**src/rtl/guess_game_fsm.sv**
```systemverilog
// Lamp-chase guess game: a one-hot lamp rotates over W positions and the player presses the matching button.
// Optional macro GUESS_SPEEDUP_EN adds a per-step tick divider that shortens with every hit.
module guess_game_fsm #(
    parameter int W         = 4,
    parameter int LIVES     = 3,
    parameter int WIN_SCORE = 8,
    parameter int DIV_INIT  = 4
) (
    input  logic                           clk,
    input  logic                           rst,
    input  logic                           en,
    input  logic [W-1:0]                   B,
    output logic [W-1:0]                   y,
    output logic                           win,
    output logic                           lose,
    output logic [$clog2(WIN_SCORE+1)-1:0] score,
    output logic [$clog2(LIVES+1)-1:0]     lives_left
);

    localparam int PW = $clog2(W);
    localparam int SW = $clog2(WIN_SCORE + 1);
    localparam int LW = $clog2(LIVES + 1);

    typedef enum logic [2:0] {
        RUN  = 3'd0,
        HIT  = 3'd1,
        MISS = 3'd2,
        WIN  = 3'd3,
        LOSE = 3'd4
    } state_t;

    state_t        state;
    logic [PW-1:0] pos;
    logic          armed;

    logic [PW-1:0] pos_nxt;
    logic [W-1:0]  lamp_cur;
    logic [W-1:0]  lamp_nxt;
    logic [SW-1:0] score_nxt;
    logic [LW-1:0] lives_nxt;
    logic          press;
    logic          step;

    function automatic logic [W-1:0] onehot(input logic [PW-1:0] p);
        onehot = W'(1) << p;
    endfunction

    assign pos_nxt   = (pos == PW'(W - 1)) ? '0 : pos + PW'(1);
    assign lamp_cur  = onehot(pos);
    assign lamp_nxt  = onehot(pos_nxt);
    assign score_nxt = score + SW'(1);
    assign lives_nxt = lives_left - LW'(1);
    // A press only counts once per release; a held button is ignored until B returns to 0.
    assign press     = (B != '0) && armed;

`ifdef GUESS_SPEEDUP_EN
    localparam int DW = $clog2(DIV_INIT + 1);

    logic [DW-1:0] div;
    logic [DW-1:0] step_cnt;

    assign step = (step_cnt == div - DW'(1));
`else
    assign step = 1'b1;
`endif

    always_ff @(posedge clk) begin
        if (rst) begin
            state      <= RUN;
            pos        <= '0;
            y          <= W'(1);
            score      <= '0;
            lives_left <= LW'(LIVES);
            win        <= 1'b0;
            lose       <= 1'b0;
            armed      <= 1'b1;
`ifdef GUESS_SPEEDUP_EN
            div        <= DW'(DIV_INIT);
            step_cnt   <= '0;
`endif
        end else if (en) begin
            case (state)
                RUN: begin
                    if (!press) begin
                        if (B == '0)
                            armed <= 1'b1;
                        if (step) begin
                            pos <= pos_nxt;
                            y   <= lamp_nxt;
                        end
`ifdef GUESS_SPEEDUP_EN
                        step_cnt <= step ? '0 : step_cnt + DW'(1);
`endif
                    end else begin
                        armed <= 1'b0;
                        if (B == lamp_cur) begin
                            score <= score_nxt;
                            y     <= '1;
`ifdef GUESS_SPEEDUP_EN
                            if (div > DW'(1))
                                div <= div - DW'(1);
`endif
                            if (score_nxt == SW'(WIN_SCORE)) begin
                                state <= WIN;
                                win   <= 1'b1;
                            end else begin
                                state <= HIT;
                            end
                        end else begin
                            lives_left <= lives_nxt;
                            y          <= '0;
                            if (lives_nxt == '0) begin
                                state <= LOSE;
                                lose  <= 1'b1;
                            end else begin
                                state <= MISS;
                            end
                        end
                    end
                end

                HIT, MISS: begin
                    // Flash lasts one tick; buttons are not judged, only released.
                    if (B == '0)
                        armed <= 1'b1;
                    state <= RUN;
                    pos   <= '0;
                    y     <= W'(1);
`ifdef GUESS_SPEEDUP_EN
                    step_cnt <= '0;
`endif
                end

                default: begin
                    // WIN and LOSE are terminal until reset.
                    state <= state;
                end
            endcase
        end
    end

endmodule

```
**config.mk**
```make
export PLATFORM = ihp-sg13g2
export DESIGN_NAME = guess_game_fsm
export DESIGN_NICKNAME = d
export VERILOG_FILES = /design/src/rtl/guess_game_fsm.sv
export SDC_FILE = /design/constraint.sdc
export NUM_CORES = 1
export LEC_CHECK = 0
export ABC_AREA = 1
export BUFFER_PORTS_ARGS = -buffer_cell sg13g2_buf_2
export CAP_MARGIN = 40
export CELL_PAD_IN_SITES_DETAIL_PLACEMENT = 0
export CELL_PAD_IN_SITES_GLOBAL_PLACEMENT = 1
export CORE_MARGIN = 20
export CORE_UTILIZATION = 24
export CTS_BUF_LIST = sg13g2_buf_8
export DETAILED_ROUTE_END_ITERATION = 12
export PLACE_DENSITY = 0.6
export SETUP_SLACK_MARGIN = 0.1
export SYNTH_ARGS = -nofsm -noshare
export SYNTH_HDL_FRONTEND = slang
export SYNTH_SLANG_ARGS = --single-unit
```
**constraint.sdc**
```tcl
create_clock -name clk -period 1.1 [get_ports clk]
set_clock_uncertainty 0.05 [all_clocks]
set_input_delay 0.275 -clock clk [delete_from_list [all_inputs] [get_ports clk]]
set_output_delay 0.275 -clock clk [all_outputs]
set_load 0.05 [all_outputs]
```
==> results.json, run 1 <==
{
  "status": "finished with violations",
  "violations": "negative setup slack",
  "clk_latency_ns": 0.14,
  "n_antenna_cell": 0,
  "max_slew.worst_pin.slew_ns": 0.174,
  "timing.final.crit_share_pct": 102,
  "slowest_stage": "dfrbpq_2",
  "synth.area.top_cells": "dfrbpq_1 49%, nand2_1 10%, nor2_1 6.4%, a21oi_1 6.0%, o21ai_1 4.0%",
  "leakage_nw": 291,
  "numCtsBuffers": 5,
  "synthFlopType": "dfrbpq_1",
  "wl_metal3_um": 1390,
  "drt_iter0_drc": 26,
  "cp_top_family": "simple AND/OR/NAND/NOR gates",
  "synthesis.area_um2": 1800,
  "routed_wl_um": 3740,
  "maxCapViolations": 0,
  "vias_per_cell": 4.70,
  "drc": 0,
  "synth_top_area_share_pct": 48.9,
  "cp_data_required_time_ns": 1.07,
  "drv_fanout": 0,
  "setup_ws_ns": -0.0269,
  "row_count": 22,
  "netlist_instances": 129,
  "ys_seq_area_share_pct": 48.9,
  "synth_warnings": 1,
  "finalHoldViolCount": 0,
  "cts_root_buffer": "buf_8",
  "die_h_um": 127,
  "ys_top_cells_by_count": "26 x nand2_1, 18 x dfrbpq_1, 16 x nor2_1, 13 x inv_1, 12 x a21oi_1",
  "crit_buf_inv": 2,
  "drv_slew": 0,
  "antenna_found_initial": 0,
  "core_um2": 7190,
  "cts_tree": "built",
  "vdd_drop_max_mv": 2.75,
  "nNetsFinal": 219,
  "p_total_mw": 1.92,
  "drive_gt1_share_pct": 35.7,
  "critPathLaunchType": "flip-flop",
  "power-per-cell-area_nw_per_um2": 700,
  "drt-metal2-wl_um": 2330,
  "rsz0062_at_grt": "true",
  "ant_nets": 0,
  "vias": 1001,
  "cts_sinks": 18,
  "yosysTopAreaCell": "dfrbpq_1",
  "cpPeakStageDelay_ns": 0.23,
  "yosysUniqueCellTypes": 20,
  "cp-end-kind": "flip-flop",
  "post_drt_wl_per_cell_um": 17.6,
  "gp_congestion": 0.464,
  "grt_usage_pct": 3.29,
  "synthToLayoutAreaGrowth_pct": 52.5,
  "clockBufferDepth": 2,
  "crit_top_cell": "nand2_2",
  "dieWidth_um": 127,
  "ctsHoldBuffers": 0,
  "design.die.area_um2": 16000,
  "grt_max_degree": 9,
  "wl_metal4_um": 24,
  "setup_viol": 5,
  "grt_pass1_wl_um": 5760,
  "io_buffers": 18,
  "drt_pre_antenna_iters": 3,
  "gr-total-overflow": 0,
  "nWellTaps": 0,
  "finalWorstPathRequiredPeriod_ns": 1.13,
  "max_freq_ghz": 0.887,
  "pre_cts_ws_ns": -0.135,
  "path_max_fanout": 6,
  "h-tree-depth": 2,
  "worstPathCellList": "buf_1 -> xnor2_1 -> nand2_1 -> nand2_2 -> nand2_2 -> nor2b_2 -> buf_8 -> nor3_2 -> nor2_1",
  "io_pins": 19,
  "synth.ff_latch_count": 18,
  "grt_pass1_vias": 998,
  "relSlewSlack_pct": 93.1,
  "hold_path.class": "flip-flop to flip-flop",
  "synth.most_common_cell": "nand2_1",
  "crit_arrival_ns": 1.10,
  "start_util_pct": 25.1,
  "critPathKind": "flip-flop to flip-flop",
  "dp_hpwl_um": 2800,
  "clk_pin_slew_ns": 0.03,
  "avgSynthCellArea_um2": 14.0
}
flip-flops by register name, summed over array words and instances, names as in the netlist:
| name | count |
|---|---|
| pos | 2 |
| lives_left | 2 |
| armed | 1 |
| y | 4 |
| win | 1 |
| state | 3 |
| lose | 1 |
| score | 4 |
power breakdown:
part / switching [mW] / internal, mW
clock: 0.187 / 0.343
sequential: 0.0345 / 0.946
combinational: 0.226 / 0.188
total: 0.447 / 1.48
worst min-delay path, delay by kind of cell, from the launching register on:
family          cells  cell delay [ns]
flops               1             0.17
compound gates      1             0.05
buf+inv             1             0.03
through the flow:
stage | hold slack, ns | utilization, % | instances | TNS, ns | area (µm²)
2_1_floorplan | 0.243 | - | 146 | 0 | 1960
4_1_cts | 0.246 | 35.7 | 203 | -0.00154 | 2560
5_1_grt | 0.258 | 38.3 | 213 | -1.26 | 2750
3_5_place_dp | 0.238 | 32.4 | 189 | -1.32 | 2330
3_3_place_gp | 0.235 | 32.4 | 189 | -0.928 | 2330
6_report | 0.240 | 38.3 | 213 | -0.101 | 2750
cells by family after synthesis:
kind of cell | count (synthesis) | share of synthesized area (%)
buffers and inverters | 17 | 5.53
DFF | 18 | 48.9
and+or+nand+nor | 68 | 31.2
xor gates and xnor gates | 4 | 3.22
AOI/OAI and AO/OA | 21 | 10.8
other | 1 | 0.402
routing by layer:
metal	vias to the layer above	GRT usage [%]	share of wire [%]
Metal5	-	0	0
Metal4	0	0	0.64
Metal3	8	4.74	37
Metal2	418	8.97	62
Metal1	575	-	-
cell type report:
class,count,area [µm²]
Clock buffer,5,118
Sequential cell,18,887
Tie cell,18,131
Multi-Input combinational cell,93,925
Inverter,16,105
Timing Repair Buffer,60,568
Clock inverter,3,16.3
Fill cell,475,4430
what timing repair did:
item / 4_1_cts / 5_1_grt
resized for setup: 13 / 23
setup buffers: 6 / 10
endpoints found under the setup margin: 17 / 17
pin swaps: 11 / 13
endpoints found under the hold margin: 0 / 0
final timing paths:
| check | startpoint | to | slack, ns | cells past startpoint |
|---|---|---|---|---|
| setup / recovery | pos[0]$_SDFFE_PP0P_ | y[1]$_SDFFE_PP0P_ | -0.03 | 9 |
| hold / removal | lose$_SDFFE_PP0P_ | lose$_SDFFE_PP0P_ | 0.24 | 2 |
| setup reg to reg | pos[0]$_SDFFE_PP0P_ | y[1]$_SDFFE_PP0P_ | -0.03 | 9 |
| hold reg to reg | lose$_SDFFE_PP0P_ | lose$_SDFFE_PP0P_ | 0.24 | 2 |
cell usage in the layout, fill, tap and decap left out, drive strengths merged:
cell type  count
a21o           1
a21oi         12
buf           65
dfrbpq        18
inv           19
nand2         29
nand2b         3
nand3          7
nor2          17
nor2b          7
nor3           5
o21ai          8
tiehi         18
xnor2          2
xor2           2
Power figures use the tool's default switching activity.
==> run 2, diff against run 1 <==
--- a/config.mk
+++ b/config.mk
@@ -5,7 +5,6 @@
 export SDC_FILE = /design/constraint.sdc
 export NUM_CORES = 1
 export LEC_CHECK = 0
-export ABC_AREA = 1
 export BUFFER_PORTS_ARGS = -buffer_cell sg13g2_buf_2
 export CAP_MARGIN = 40
 export CELL_PAD_IN_SITES_DETAIL_PLACEMENT = 0
==> results.json, run 2 <==
{
  "clk_latency_ns": 0.14,
  "netlist_instances": 107,
  "drive_gt1_share_pct": 25.4,
  "avgSynthCellArea_um2": 16.3,
  "p_total_mw": 1.67,
  "maxCapViolations": 0,
  "max_freq_ghz": 0.885,
  "critPathLaunchType": "flip-flop",
  "seq_area_um2": 885,
  "design.die.area_um2": 15700,
  "seq_power_share_pct": 55.4,
  "setup_ws_ns": -0.0302,
  "core_um2": 6740,
  "ctsHoldBuffers": 0,
  "setup_viol": 14,
  "synth_top_area_share_pct": 50.7,
  "critPathKind": "flip-flop to flip-flop",
  "cts_root_buffer": "buf_8",
  "n_antenna_cell": 0,
  "yosysTopAreaCell": "dfrbpq_1",
  "antenna_found_initial": 0,
  "cp-end-kind": "flip-flop",
  "synthesis.area_um2": 1740,
  "drv_slew": 0,
  "final_common_cell": "buf_1",
  "cts_tree": "built",
  "top_regs": "score (4), y (4), state (3)",
  "io_pins": 19,
  "intPower_mw": 1.36,
  "grt_pass1_vias": 986,
  "relSlewSlack_pct": 93.2,
  "p_clk_share_pct": 31.1,
  "die_h_um": 125,
  "gp_congestion": 0.505,
  "row_count": 21,
  "synth.area.top_cells": "dfrbpq_1 51%, a22oi_1 5.6%, o21ai_1 4.7%, nand2_1 4.6%, a21oi_1 3.7%",
  "drv_fanout": 0,
  "multi_input_area_um2": 802,
  "rsz0062_at_grt": "true",
  "start_util_pct": 25.8,
  "fin_util_pct": 39.6,
  "finalSetupTns_ns": -0.268,
  "cts_sinks": 18,
  "synth.most_common_cell": "dfrbpq_1",
  "clk_pin_slew_ns": 0.03,
  "routed_wl_um": 3600,
  "grt_max_degree": 9,
  "synth.ff_latch_count": 18,
  "post_drt_wl_per_cell_um": 18.7,
  "drt_pre_antenna_iters": 4,
  "finalHoldViolCount": 0,
  "power_frac_comb_pct": 13.4,
  "drt_iter0_drc": 35,
  "vias": 943,
  "p_switching_mw": 0.312,
  "h-tree-depth": 2,
  "grt_usage_pct": 3.48,
  "nWellTaps": 0,
  "nFillCells": 450,
  "vdd_drop_max_mv": 2.23,
  "cp_data_required_time_ns": 1.07,
  "ant_nets": 0,
  "synth_warnings": 1,
  "finalWorstPathRequiredPeriod_ns": 1.13,
  "gr-total-overflow": 0,
  "violations": "negative setup slack",
  "synthToLayoutAreaGrowth_pct": 53.4,
  "dp_hpwl_um": 2750,
  "path_max_fanout": 6,
  "vias_per_cell": 4.89,
  "dieWidth_um": 125,
  "synthFlopType": "dfrbpq_1",
  "mostFrequentLayoutCells": "39 x buf_1, 21 x buf_2, 18 x tiehi",
  "max_slew.worst_pin.slew_ns": 0.171,
  "ys_top_cells_by_count": "18 x dfrbpq_1, 11 x nand2_1, 9 x a22oi_1, 9 x o21ai_1",
  "numCtsBuffers": 5,
  "leakage_nw": 266,
  "hold_path.class": "flip-flop to flip-flop",
  "ys_seq_area_share_pct": 50.7,
  "yosysUniqueCellTypes": 25,
  "io_buffers": 18,
  "power-per-cell-area_nw_per_um2": 627,
  "drc": 0,
  "timing.final.crit_share_pct": 103,
  "nNetsFinal": 200,
  "switching_share_pct": 18.6,
  "status": "finished with violations",
  "crit_arrival_ns": 1.10,
  "grt_pass1_wl_um": 5980,
  "clockBufferDepth": 2
}
-- run 2: per-layer routing --
layer / vias up / global-route usage, % / routed length, µm
Metal1: 544 / - / -
Metal2: 389 / 8.79 / 1980
Metal3: 10 / 5.53 / 1560
Metal4: 0 / 0 / 62
Metal5: - / 0 / 0
-- run 2: power by group through the flow --
| stage | sequential [mW] | combinational, mW | clock [mW] |
|---|---|---|---|
| 6_report | 0.928 | 0.225 | 0.521 |
| 5_1_grt | 0.930 | 0.247 | 0.569 |
| 4_1_cts | 0.927 | 0.218 | 0.541 |
| 3_5_place_dp | 0.932 | 0.181 | 0 |
| 3_3_place_gp | 0.931 | 0.181 | 0 |
| 2_1_floorplan | 0.958 | 0.0834 | 0 |
-- run 2: path summary, 6_finish.rpt --
check | from | to | slack, ns | cells after the start
max | pos[0]$_SDFFE_PP0P_ | lives_left[1]$_SDFFE_PP1P_ | -0.03 | 7
max reg2reg | pos[0]$_SDFFE_PP0P_ | lives_left[1]$_SDFFE_PP1P_ | -0.03 | 7
min reg2reg | win$_SDFFE_PP0P_ | win$_SDFFE_PP0P_ | 0.24 | 2
min | win$_SDFFE_PP0P_ | win$_SDFFE_PP0P_ | 0.24 | 2
-- run 2: repair_timing --
action / in CTS / in global routing
setup buffers: 16 / 3
gates cloned: 0 / 0
endpoints found under the setup margin: 17 / 18
hold endpoints to repair: 0 / 0
pin swaps: 20 / 11
resized for setup: 18 / 7
-- run 2: worst max-delay path, stage by stage (launching register included) --
cell	delay [ns]
dfrbpq_2	0.21
buf_8	0.08
inv_4	0.02
or4_1	0.22
buf_2	0.09
nand2_2	0.06
or3_1	0.12
mux2_1	0.16
-- run 2: layout make-up --
type / instances / area share, %
multi-input combinational: 75 / 30.0
timing repair buffer: 67 / 25.2
clock buffer: 5 / 4.42
inverter: 8 / 1.84
clock inverter: 2 / 0.408
sequential: 18 / 33.2
tie: 18 / 4.89
-- run 2: logic make-up (layout without fill, tap and decap cells) --
kind of cell | count (synthesis) | after routing | share of synthesized area [%]
other | 1 | 18 | 0.417
DFF | 18 | 18 | 50.7
and+or+nand+nor | 43 | 43 | 23.4
muxes | 3 | 3 | 3.13
xor gates and xnor gates | 1 | 1 | 0.834
buffers and inverters | 13 | 82 | 5.42
AOI/OAI and AO/OA | 28 | 28 | 16.1
-- run 2: through the flow --
stage               std cells  setup slack [ns]  cell area, µm²  hold slack [ns]
finish                    193           -0.0302            2670            0.242
global route              193            -0.114            2670            0.268
CTS                       190           -0.0413            2620            0.240
detailed placement        167            -0.225            2200            0.233
global placement          167            -0.217            2200            0.233
floorplan                 124           -0.0970            1860            0.237
